[src/rtl/alu_op_sequencer.sv]
// alu_op_sequencer: issue stage in front of a combinational ALU.
// Accepts one decoded op over valid/ready and drives the ALU operand/op
// inputs. Multi-bit LSH/RSH run as repeated 1-bit ALU shifts, with each
// ALU result fed back as the next operand. The final result is returned
// downstream over valid/ready.
//
// Handshake: a transfer happens on a rising edge where valid and ready
// are both high; the producer holds valid and payload stable until that
// edge, and ready may depend on state but never on valid.
module alu_op_sequencer #(
  parameter int W  = 8,
  parameter int CW = 4
) (
  input  logic          Clk,
  input  logic          Reset,
  input  logic          in_valid,
  output logic          in_ready,
  input  logic [3:0]    in_op,
  input  logic [W-1:0]  in_a,
  input  logic [W-1:0]  in_b,
  input  logic [CW-1:0] in_cnt,
  output logic [3:0]    alu_op,
  output logic [W-1:0]  alu_a,
  output logic [W-1:0]  alu_b,
  input  logic [W-1:0]  alu_out,
  output logic          out_valid,
  input  logic          out_ready,
  output logic [W-1:0]  out_data,
  output logic          out_err,
  output logic          busy,
  output logic [1:0]    state_dbg
);

  localparam int RW = $clog2(W + 1);

  localparam logic [3:0] OP_LSH = 4'd1;
  localparam logic [3:0] OP_RSH = 4'd2;
  localparam logic [3:0] OP_CLR = 4'd7;
  localparam logic [3:0] OP_MAX = 4'd8;

  typedef enum logic [1:0] {
    S_IDLE  = 2'd0,
    S_EXEC  = 2'd1,
    S_SHIFT = 2'd2,
    S_DONE  = 2'd3
  } state_t;

  state_t         state_q, state_d;
  logic [3:0]     op_q, op_d;
  logic [W-1:0]   a_q, a_d;
  logic [W-1:0]   b_q, b_d;
  logic [W-1:0]   acc_q, acc_d;
  logic [RW-1:0]  rem_q, rem_d;
  logic [W-1:0]   out_data_q, out_data_d;
  logic           out_err_q, out_err_d;

  logic           accept;
  logic           in_illegal;
  logic           in_shift;
  logic           cnt_zero;
  logic [RW-1:0]  cnt_clamped;

  assign accept      = in_valid && (state_q == S_IDLE);
  assign in_illegal  = in_op > OP_MAX;
  assign in_shift    = (in_op == OP_LSH) || (in_op == OP_RSH);
  assign cnt_zero    = (in_cnt == '0);
  // Shifting by W or more always ends in the same place as W steps.
  assign cnt_clamped = (32'(in_cnt) > 32'(W)) ? RW'(W) : RW'(in_cnt);

  // State register; reset aborts any transaction in flight.
  always_ff @(posedge Clk or posedge Reset) begin
    if (Reset) state_q <= S_IDLE;
    else       state_q <= state_d;
  end

  // Next-state logic.
  always_comb begin
    state_d = state_q;
    case (state_q)
      S_IDLE: begin
        if (accept) begin
          if (in_illegal)                state_d = S_DONE;
          else if (in_shift && cnt_zero) state_d = S_DONE;
          else if (in_shift)             state_d = S_SHIFT;
          else                           state_d = S_EXEC;
        end
      end
      S_EXEC:  state_d = S_DONE;
      S_SHIFT: if (rem_q == RW'(1)) state_d = S_DONE;
      S_DONE:  if (out_ready) state_d = S_IDLE;
      default: state_d = S_IDLE;
    endcase
  end

  // Datapath registers: latched op/operands, shift accumulator, result.
  always_ff @(posedge Clk or posedge Reset) begin
    if (Reset) begin
      op_q       <= OP_CLR;
      a_q        <= '0;
      b_q        <= '0;
      acc_q      <= '0;
      rem_q      <= '0;
      out_data_q <= '0;
      out_err_q  <= 1'b0;
    end else begin
      op_q       <= op_d;
      a_q        <= a_d;
      b_q        <= b_d;
      acc_q      <= acc_d;
      rem_q      <= rem_d;
      out_data_q <= out_data_d;
      out_err_q  <= out_err_d;
    end
  end

  // Datapath next values; the error flag only changes on an accept.
  always_comb begin
    op_d       = op_q;
    a_d        = a_q;
    b_d        = b_q;
    acc_d      = acc_q;
    rem_d      = rem_q;
    out_data_d = out_data_q;
    out_err_d  = out_err_q;
    case (state_q)
      S_IDLE: begin
        if (accept) begin
          op_d = in_op;
          a_d  = in_a;
          b_d  = in_b;
          if (in_illegal) begin
            out_data_d = '0;
            out_err_d  = 1'b1;
          end else begin
            out_err_d = 1'b0;
            if (in_shift && cnt_zero) begin
              out_data_d = in_a;
            end else if (in_shift) begin
              acc_d = in_a;
              rem_d = cnt_clamped;
            end
          end
        end
      end
      S_EXEC: out_data_d = alu_out;
      S_SHIFT: begin
        acc_d = alu_out;
        rem_d = rem_q - RW'(1);
        if (rem_q == RW'(1)) out_data_d = alu_out;
      end
      default: ;
    endcase
  end

  // Outputs: the ALU sees CLR with zero operands unless an op is executing.
  always_comb begin
    alu_op    = OP_CLR;
    alu_a     = '0;
    alu_b     = '0;
    case (state_q)
      S_EXEC: begin
        alu_op = op_q;
        alu_a  = a_q;
        alu_b  = b_q;
      end
      S_SHIFT: begin
        alu_op = op_q;
        alu_a  = acc_q;
      end
      default: ;
    endcase
    in_ready  = (state_q == S_IDLE);
    out_valid = (state_q == S_DONE);
    busy      = (state_q != S_IDLE);
    state_dbg = state_q;
    out_data  = out_data_q;
    out_err   = out_err_q;
  end

endmodule

[config.mk]
export PLATFORM = ihp-sg13g2
export DESIGN_NAME = alu_op_sequencer
export DESIGN_NICKNAME = d
export VERILOG_FILES = /design/src/rtl/alu_op_sequencer.sv
export SDC_FILE = /design/constraint.sdc
export NUM_CORES = 1
export LEC_CHECK = 0
export BUFFER_PORTS_ARGS = -buffer_cell sg13g2_buf_4
export CAP_MARGIN = 20
export CORE_MARGIN = 24
export CORE_UTILIZATION = 40
export DETAILED_ROUTE_END_ITERATION = 12
export PLACE_DENSITY = 0.64
export SLEW_MARGIN = 40
export SYNTH_ARGS = -nofsm -noshare
export SYNTH_HDL_FRONTEND = slang
export SYNTH_SLANG_ARGS = --single-unit
[constraint.sdc]
create_clock -name Clk -period 1.6 [get_ports Clk]
set_input_delay 0.16 -clock Clk [delete_from_list [all_inputs] [get_ports Clk]]
set_output_delay 0.16 -clock Clk [all_outputs]
set_load 0.1 [all_outputs]
==> out/metrics.cfg, run 1 <==
[run_status]
status=completed

[placement]
placed_area_mm2=0.005040
gp_congestion=0.5638
detailedPlace.worstSlack_ps=217.7
place.detailed.instances=283
io_buffers=69
detailedPlacementHpwl_um=6864

[pwr]
switching_share_of_power_pct=40.37
intPower_mw=3.510
clkPwrFrac_pct=7.9
switching_power_mw=2.376
power_density_mw_per_mm2=1130
combPwrFrac_pct=51.7
ir_drop_mv=8.254
seqPwrFrac_pct=40.4
power_leakage_nw=326.4
post-layout-total-power_mw=5.887

[worst_setup_path]
timing.critical_path.max_delay_family=simple AND/OR/NAND/NOR gates
r2r-start=state_dbg[0]
ff2ff_setup_slack_ps=270
timing.setup.critical_path_class=register to output pin
worstRegToRegCells=5
cp.required_ps=1440
worst_ep_arrival_time_ps=1270
peak_fanout_along_the_critical_path=7
crit-reg2reg-capture=out_data[1]
worst_setup_path_start_kind=register
worstSetupEndpointType=output pin
path_buf_inv=2
master_of_the_slowest_instance_on_the_critical_path=dfrbpq_1
critPathMaxStageDelay_ps=240
critical_path.cell_chain=nor2b_2 -> or2_1 -> buf_1 -> and2_1 -> buf_4

[clock_tree]
ctsHtreeMaxLevel=3
clkSinkCount=43
cts.path.max_buffers=2
tritoncts.num_buffers=9
clk_root_buffer_cell=buf_4
clock_tree_from_tritoncts=done
clkSlewWorstSetupHoldPaths_ps=50
postCtsSetupRepairBufs=0
clkLatencyLatePin_ps=240

[global_route]
globalRouteTotalUtil_pct=5.417
first_pass_grt_wire_length_um=12900
grt_overflow=0
grt_antenna_before_repair=0
pin_count_of_the_biggest_net_entering_global_routing=9
first_global_vias=1905

[min_path]
timing.hold.worst.start=in_op[1]
hp_class=input pin to register
timing.hold.worst_endpoint=op_q[1]
holdPathStages=2

[die]
placementRows=26
core-area_mm2=0.009907
die_h_um=148.9
initial_utilization_pct=41.14
io_pins=70
fp.dieW_um=148.9
tapcell_count=0
die_area_mm2=0.02218

[sta]
timing_max_transition_violations_final=0
fin_crit_sh_pct=89.66
final_critical_path_required_period_ps=1435
tightest_slew_ps=479.1
setup_repair_after_global_routing_missed_its_margin=false
finalWorstSetupSlack_ps=165.5
hold_viol=0
setup_viol=0
finalClockSkew_ps=4.463
top_achievable_clock_speed_ghz=0.6971
pins_over_their_fanout_limit=0
timing.slew.headroom_pct=80.89
final_sum_of_negative_setup_slack_ps=0

[routing]
wl_per_cell_um=28.61
final_antenna_net_count=0
drt_iter0_markers=58
drc_errors=0
detail_route.wirelength_um=8498
viasPerCell=5.646
via_count=1677
drt_pre_antenna_iters=4

[synth]
cell_count_after_synthesis=207
synth-warning-count=1
postSynth.topFlopCell=dfrbpq_1
yosysUniqueCellTypes=31
postSynthRegisterBits=43
seq_area_frac_synth_pct=51.70
synth_area_per_cell_um2=19.69
synth.net_count=243
synth.cell_area_mm2=0.004075

[final_layout]
antenna-diode-count=0
final_layout_size_suffix_gt1_share_pct=33.00
post-route-cell-area_mm2=0.005207
layout.cells.most_common=buf_4
areaGrowthSynthToFinish_pct=27.78
finish.net_count=330
layout_common_cells=buf_4 (79), dfrbpq_1 (43), mux2_1 (42)
finalNonFillerCells=297

[job]
cap_viol_max_count=0

==> Yosys cell counts, types with 2 or more instances <==
master    instances  area, µm²
nor2_1            3      21.77
and2_1           13      117.9
nand2b_1          2      18.14
buf_2             2      18.14
nor3_2            3      48.99
nor2_2            2      21.77
o21ai_1          15      136.1
nand2_1          24      174.2
nor2b_1           7      63.50
a21oi_1           2      18.14
nor3_1            2      18.14
nand3_1           2      18.14
or3_1             2      25.40
inv_1            10      54.43
a22oi_1          10      108.5
buf_8             4      94.35
or2_1             3      27.22
dfrbpq_1         43       2107
nand2_2           2      21.77
mux2_1           42      762.0
buf_4             4      58.06
==> worst max path at each step <==
stage	start	to	slack (ps)	cells past startpoint
3_3_place_gp	state_dbg[0]	alu_a[6]	220	6
3_5_place_dp	state_dbg[0]	alu_a[6]	220	6
2_1_floorplan	state_dbg[1]	alu_op[0]	-30	5
6_report	state_dbg[0]	alu_op[3]	170	5
5_1_grt	state_dbg[0]	alu_op[3]	40	5
4_1_cts	state_dbg[0]	alu_a[6]	40	6
==> sequential cells by signal, summed over array words and instances, names as in the netlist <==
signal / count
state_dbg: 2
op_q: 4
out_data: 8
rem_q: 4
a_q: 8
out_err: 1
acc_q: 8
b_q: 8
==> cell type report <==
class	count	area [µm²]
multi-input combinational	142	1729
timing repair buffer	87	1149
fill	585	4699
sequential	43	2107
inverter	11	65.32
clock inverter	5	27.22
clock buffer	9	130.6
==> cells by family after synthesis <==
group	count (synthesis)	share of synthesized area, %
buffers and inverters	22	5.967
XOR/XNOR	1	0.3562
AO/OA/AOI/OAI	29	7.115
multiplexers	43	19.19
AND/OR/NAND/NOR	69	15.67
flip-flops	43	51.70
==> power by group through the flow <==
stage | combinational (mW) | clock, mW | sequential, mW
CTS | 3.09 | 0.475 | 2.39
finish | 3.04 | 0.463 | 2.38
floorplan | 2.02 | 0 | 2.77
global route | 3.24 | 0.519 | 2.43
detailed placement | 3.07 | 0 | 2.41
global placement | 3.06 | 0 | 2.40
==> layer usage <==
metal | vias to the layer above | wire length [µm] | GRT usage (%)
Metal1 | 919 | - | -
Metal2 | 754 | 4386 | 12.74
Metal3 | 4 | 4090 | 9.275
Metal4 | 0 | 21 | 0
Metal5 | - | 0 | 0
==> metrics by stage <==
step,hold slack (ps),utilization [%]
global placement,285.1,50.88
floorplan,241.3,-
CTS,79.67,52.51
detailed placement,281.8,50.88
finish,91.28,52.56
global route,69.06,52.56
==> timing repair <==
item,4_1_cts,5_1_grt
hold buffers,0,0
gates resized for setup,1,3
setup endpoints to repair,8,10
No activity file was read; power rests on OpenSTA's default activity.
==> inputs of run 2 (changes only) <==
==> constraint.sdc (replaced) <==
create_clock -name Clk -period 1.6 [get_ports Clk]
set_input_delay 0.16 -clock Clk [delete_from_list [all_inputs] [get_ports Clk]]
set_output_delay 0.16 -clock Clk [all_outputs]
set_load 0.05 [all_outputs]
==> run 2 against run 1 <==
Against the previous run:
- largest cell class unchanged
- clock-buffer cell count unchanged
- critical path depth increased by 1
- sequential share of layout area increased by 0.13 points
- fmax decreased by 1.5%
- via count increased by 3.2%
- core utilization decreased by 0.16 points
- global-route usage increased by 0.16 points
- routed wire length increased by 1.9%
- die area unchanged
- clock skew increased by 2.4 ps
- critical endpoint is now alu_a[0]
==> out/metrics.cfg, run 2 (same netlist as run 1, synthesis figures left out) <==
[run_status]
status=completed

[final_layout]
multiInputGateArea_mm2=0.001729  ; unchanged
utilization_pct=52.40  ; -0.16 points
antenna-diode-count=0  ; unchanged
layout.cells.most_common=buf_4
layout_common_cells=buf_4 (78), dfrbpq_1 (43), mux2_1 (42)
finish.net_count=329  ; -0.30%
post-route-cell-area_mm2=0.005191  ; -0.31%
final_layout_size_suffix_gt1_share_pct=32.43  ; -0.56 points
ff_latch_area_mm2=0.002107  ; unchanged
fill_cells=551  ; -5.8%
areaGrowthSynthToFinish_pct=27.38

[routing]
final_antenna_net_count=0  ; unchanged
drt_iter0_markers=82  ; +41%
drt_pre_antenna_iters=4  ; unchanged
wl_per_cell_um=29.25  ; +2.2%
via_count=1731  ; +3.2%
detail_route.wirelength_um=8659  ; +1.9%
drc_errors=0  ; unchanged
viasPerCell=5.848  ; +3.6%

[clock_tree]
clkSlewWorstSetupHoldPaths_ps=50  ; about the same
cts.path.max_buffers=2  ; unchanged
tritoncts.num_buffers=9  ; unchanged
clk_root_buffer_cell=buf_4
clock_tree_from_tritoncts=done
ctsHtreeMaxLevel=3  ; unchanged
clkLatencyLatePin_ps=230  ; about the same
clkSinkCount=43  ; unchanged
postCtsSetupRepairBufs=0  ; unchanged

[global_route]
first_pass_grt_wire_length_um=13130  ; +1.7%
pin_count_of_the_biggest_net_entering_global_routing=9  ; unchanged
globalRouteTotalUtil_pct=5.572  ; +0.16 points
first_global_vias=1893  ; -0.63%
grt_antenna_before_repair=0  ; unchanged
grt_overflow=0  ; unchanged

[worst_setup_path]
critPathMaxStageDelay_ps=250  ; about the same
crit-reg2reg-capture=out_data[1]
worstRegToRegCells=5  ; unchanged
timing.setup.critical_path_class=register to output pin
master_of_the_slowest_instance_on_the_critical_path=dfrbpq_1
critical_path.cell_chain=nor2b_1 -> buf_1 -> buf_1 -> a22oi_1 -> inv_1 -> buf_4
r2r-start=state_dbg[0]
cp.required_ps=1440  ; about the same
peak_fanout_along_the_critical_path=6  ; -1
worst_setup_path_start_kind=register
path_common_cell=buf_1
worstSetupEndpointType=output pin
ff2ff_setup_slack_ps=220  ; -50 ps
worst_ep_arrival_time_ps=1300  ; +30 ps

[min_path]
timing.hold.worst_endpoint=op_q[0]
hp_class=input pin to register
timing.hold.worst.start=in_op[0]
holdPathStages=2  ; unchanged

[die]
initial_utilization_pct=41.14  ; unchanged
fp.dieW_um=148.9  ; unchanged
placementRows=26  ; unchanged
io_pins=70  ; unchanged
die_area_mm2=0.02218  ; unchanged
die_h_um=148.9  ; unchanged
tapcell_count=0  ; unchanged
core-area_mm2=0.009907  ; unchanged

[placement]
gp_congestion=0.5601  ; -0.66%
io_buffers=69  ; unchanged
placed_area_mm2=0.005028  ; -0.25%
detailedPlacementHpwl_um=6944  ; +1.2%

[sta]
hold_viol=0  ; unchanged
final_sum_of_negative_setup_slack_ps=0  ; unchanged
fin_crit_sh_pct=91.01  ; +1.4 points
timing_max_transition_violations_final=0  ; unchanged
setup_viol=0  ; unchanged
setup_repair_after_global_routing_missed_its_margin=false
pins_over_their_fanout_limit=0  ; unchanged
top_achievable_clock_speed_ghz=0.6867  ; -1.5%
tightest_slew_ps=485.6  ; +6.509 ps
finalClockSkew_ps=6.842  ; +2.379 ps
final_critical_path_required_period_ps=1456  ; +21.70 ps
timing.slew.headroom_pct=80.63  ; -0.26 points

[pwr]
power_leakage_nw=332.7  ; +1.9%
post-layout-total-power_mw=5.242  ; -11%
ir_drop_mv=7.805  ; -5.4%
power_density_mw_per_mm2=1010  ; -11%

[job]
cap_viol_max_count=0  ; unchanged

## run 2: cell count changes in the layout (fill, tap and decap cells not counted), sizes merged
cell	change
buf	-1
## run 2: cell type report
type,instances,area share [%]
Clock buffer,9,2.517
Clock inverter,5,0.5243
Inverter,11,1.258
Multi-Input combinational cell,142,33.31
Sequential cell,43,40.58
Timing Repair Buffer,86,21.81
## run 2: worst max-delay path: cells and delay by family, from the launching register on
family                 cells  cell delay, ps
buffers and inverters      4             530
flip-flops                 1             250
AND/OR/NAND/NOR            1             160
AO/OA/AOI/OAI              1             110
## run 2: routing by layer
layer	vias up	wire [µm]	global-route usage, %
Metal1	916	-	-
Metal2	796	4279	13.37
Metal3	19	4291	9.339
Metal4	0	88	0
Metal5	-	0	0
## run 2: what timing repair did
item | in CTS | in global routing
resized for setup | 0 | 2
setup endpoints to repair | 0 | 9
hold buffers | 0 | 0
## run 2: power breakdown
part,switching (mW),internal (mW),total [mW]
clock,0.251,0.216,0.467
sequential,0.200,2.19,2.39
combinational,1.31,1.08,2.39
## run 2: per-stage QoR
step / std cells / setup slack, ps / hold slack, ps
after floorplan: 207 / 357.2 / 241.3
after global placement: 282 / 294.9 / 273.2
after detailed placement: 282 / 226.8 / 277.0
after CTS: 296 / 1.865 / 82.87
after global routing: 296 / 27.29 / 70.35
final: 296 / 143.8 / 94.13
## run 2: worst max path at each step
| stage | startpoint | endpoint | slack (ps) | cells after the start |
|---|---|---|---|---|
| after floorplan | state_dbg[1] | alu_op[0] | 360 | 5 |
| after global placement | state_dbg[0] | alu_a[6] | 290 | 6 |
| after detailed placement | state_dbg[0] | out_data[6] | 230 | 5 |
| after CTS | state_dbg[0] | alu_b[5] | 2 | 5 |
| after global routing | state_dbg[1] | alu_a[4] | 30 | 6 |
| final | state_dbg[1] | alu_a[0] | 140 | 6 |
==> inputs of run 3 (changes only) <==
--- a/config.mk
+++ b/config.mk
@@ -11,7 +11,8 @@
 export CORE_UTILIZATION = 40
 export DETAILED_ROUTE_END_ITERATION = 12
 export PLACE_DENSITY = 0.64
-export SLEW_MARGIN = 40
+export REMOVE_ABC_BUFFERS = 1
+export SLEW_MARGIN = 20
 export SYNTH_ARGS = -nofsm -noshare
 export SYNTH_HDL_FRONTEND = slang
 export SYNTH_SLANG_ARGS = --single-unit
==> constraint.sdc (replaced) <==
create_clock -name Clk -period 1.35 [get_ports Clk]
set_input_delay 0.135 -clock Clk [delete_from_list [all_inputs] [get_ports Clk]]
set_output_delay 0.135 -clock Clk [all_outputs]
set_load 0.05 [all_outputs]
==> run 3 against run 2 <==
Against the previous run:
- hold slack worse by 25 ps
- routed wire length rose by 0.28%
- total power grew 20%
- clock-buffer cell count unchanged
- critical endpoint is now alu_op[3]
- flip-flop and latch count unchanged
- worst setup slack got worse by 41 ps
- largest power group is now combinational logic
- critical path depth decreased by 1
- first-iteration DRC count rose by 7.3%
- global-route usage about the same
- register-to-register slack improved by 60 ps
- via count grew 0.23%
- core utilization rose by 0.77 points
==> out/metrics.cfg, run 3 (same netlist as run 1, synthesis figures left out) <==
[run_status]
status=completed

[pwr]
power_density_mw_per_mm2=1194  ; +18%
combPwrFrac_pct=46.3  ; +0.8 points
seqPwrFrac_pct=44.8  ; -0.8 points
intPower_mw=4.206  ; +21%
post-layout-total-power_mw=6.290  ; +20%
switching_power_mw=2.084  ; +19%
clkPwrFrac_pct=8.9  ; about the same
power_leakage_nw=327.7  ; -1.5%
ir_drop_mv=10.93  ; +40%
switching_share_of_power_pct=33.13  ; -0.38 points

[sta]
finalClockSkew_ps=6.047  ; -0.7948 ps
tightest_slew_ps=234.8  ; -250.8 ps
finalWorstSetupSlack_ps=103.1  ; -40.66 ps
timing.slew.headroom_pct=90.63  ; +10 points
final_critical_path_required_period_ps=1247
top_achievable_clock_speed_ghz=0.8020
setup_viol=0  ; unchanged
fin_crit_sh_pct=92.36
setup_repair_after_global_routing_missed_its_margin=false
pins_over_their_fanout_limit=0  ; unchanged
hold_viol=0  ; unchanged
timing_max_transition_violations_final=0  ; unchanged

[worst_setup_path]
peak_fanout_along_the_critical_path=8  ; +2
worst_setup_path_start_kind=register
path_common_cell=buf_4
timing.setup.critical_path_class=register to output pin
worstRegToRegCells=6  ; +1
master_of_the_slowest_instance_on_the_critical_path=dfrbpq_2
ff2ff_setup_slack_ps=280  ; +60 ps
worstSetupEndpointType=output pin
critPathMaxStageDelay_ps=220  ; -30 ps
r2r-start=state_dbg[0]
critical_path.cell_chain=nor2b_2 -> or2_2 -> buf_4 -> and2_1 -> buf_4
crit-reg2reg-capture=rem_q[3]
cp.required_ps=1220  ; -220 ps
worst_ep_arrival_time_ps=1110  ; -190 ps

[placement]
detailedPlacementHpwl_um=6942  ; about the same
placed_area_mm2=0.005064  ; +0.72%
io_buffers=69  ; unchanged
gp_congestion=0.5519  ; -1.5%
detailedPlace.worstSlack_ps=27.78  ; -199.0 ps

[clock_tree]
clkLatencyLatePin_ps=230  ; about the same
clkSinkCount=43  ; unchanged
clk_root_buffer_cell=buf_4
clkSlewWorstSetupHoldPaths_ps=50  ; about the same
clock_tree_from_tritoncts=done
tritoncts.num_buffers=9  ; unchanged
ctsHtreeMaxLevel=3  ; unchanged
cts-hold-fix-buffers=0  ; unchanged
cts.path.max_buffers=2  ; unchanged

[die]
placementRows=26  ; unchanged
initial_utilization_pct=41.14  ; unchanged
tapcell_count=0  ; unchanged
fp.dieW_um=148.9  ; unchanged
die_area_mm2=0.02218  ; unchanged
io_pins=70  ; unchanged
die_h_um=148.9  ; unchanged
core-area_mm2=0.009907  ; unchanged

[final_layout]
post-route-cell-area_mm2=0.005267  ; +1.5%
layout_common_cells=buf_4 (81), mux2_1 (42), dfrbpq_1 (41)
layout.cells.most_common=buf_4
finish.net_count=332  ; +0.91%
final_layout_size_suffix_gt1_share_pct=36.12  ; +3.7 points
areaGrowthSynthToFinish_pct=29.25
antenna-diode-count=0  ; unchanged

[routing]
viasPerCell=5.803  ; -0.77%
drc_errors=0  ; unchanged
final_antenna_net_count=0  ; unchanged
detail_route.wirelength_um=8683  ; +0.28%
via_count=1735  ; +0.23%
wl_per_cell_um=29.04  ; -0.73%
drt_pre_antenna_iters=4  ; unchanged
drt_iter0_markers=88  ; +7.3%

[global_route]
first_pass_grt_wire_length_um=13310  ; +1.4%
grt_antenna_before_repair=0  ; unchanged
pin_count_of_the_biggest_net_entering_global_routing=9  ; unchanged
first_global_vias=1962  ; +3.6%
globalRouteTotalUtil_pct=5.559  ; -0.014 points
grt_overflow=0  ; unchanged

[min_path]
holdPathStages=2  ; unchanged
timing.hold.worst.start=in_op[2]
timing.hold.worst_endpoint=op_q[2]
hp_class=input pin to register

[job]
cap_viol_max_count=0  ; unchanged

-- run 3: changes by cell type in the layout (fill, tap and decap cells not counted), moves of 2 or more --
| cell | delta |
|---|---|
| dfrbpq_2 | +2 |
| buf_2 | +4 |
| buf_1 | -5 |
| buf_4 | +3 |
| dfrbpq_1 | -2 |
-- run 3: worst max-delay path by stage --
stage                            start     endpoint  slack (ps)  cells past startpoint
final                     state_dbg[0]    alu_op[3]         100                      5
after global routing      state_dbg[0]    alu_op[3]          10                      5
after CTS                 state_dbg[0]    alu_op[3]           6                      5
after detailed placement  state_dbg[0]  out_data[4]          30                      5
after global placement    state_dbg[0]  out_data[6]          70                      5
after floorplan           state_dbg[1]    alu_op[0]        -310                      3
-- run 3: repair_timing --
item / in CTS / in global routing
pin swaps: 1 / 0
setup buffers: 1 / 0
setup endpoints to repair: 11 / 14
gates resized for setup: 6 / 5
-- run 3: metal layers --
layer | global-route usage, % | routed length (µm) | up-vias
Metal1 | - | - | 929
Metal2 | 13.18 | 4507 | 802
Metal3 | 9.435 | 4109 | 4
Metal4 | 0 | 66 | 0
Metal5 | 0 | 0 | -
-- run 3: area by class of cell --
class / count / area [µm²]
inverter: 11 / 65.32
clock inverter: 5 / 27.22
clock buffer: 9 / 130.6
multi-input combinational: 142 / 1735
sequential: 43 / 2110
fill: 555 / 4639
timing repair buffer: 89 / 1199
-- run 3: worst max-delay path: cells and delay by family (launching register included) --
kind                   cells  cell delay, ps
AND/OR/NAND/NOR            3             410
buffers and inverters      2             250
flip-flops                 1             220
-- run 3: power by group through the flow --
stage | Combinational [mW] | Sequential, mW | Clock (mW)
3_3_place_gp | 2.86 | 2.84 | 0
6_report | 2.91 | 2.82 | 0.557
3_5_place_dp | 2.88 | 2.84 | 0
2_1_floorplan | 1.69 | 3.02 | 0
5_1_grt | 3.14 | 2.87 | 0.626
4_1_cts | 2.96 | 2.82 | 0.569
-- run 3: through the flow --
step                      util [%]  hold WS, ps  std cells  setup TNS, ps
after floorplan                  -        216.3        196          -4481
after global routing         53.17        45.05        299              0
after CTS                    53.06        58.65        299              0
final                        53.17        69.08        299              0
after global placement       51.12        277.3        284              0
after detailed placement     51.12        277.5        284              0
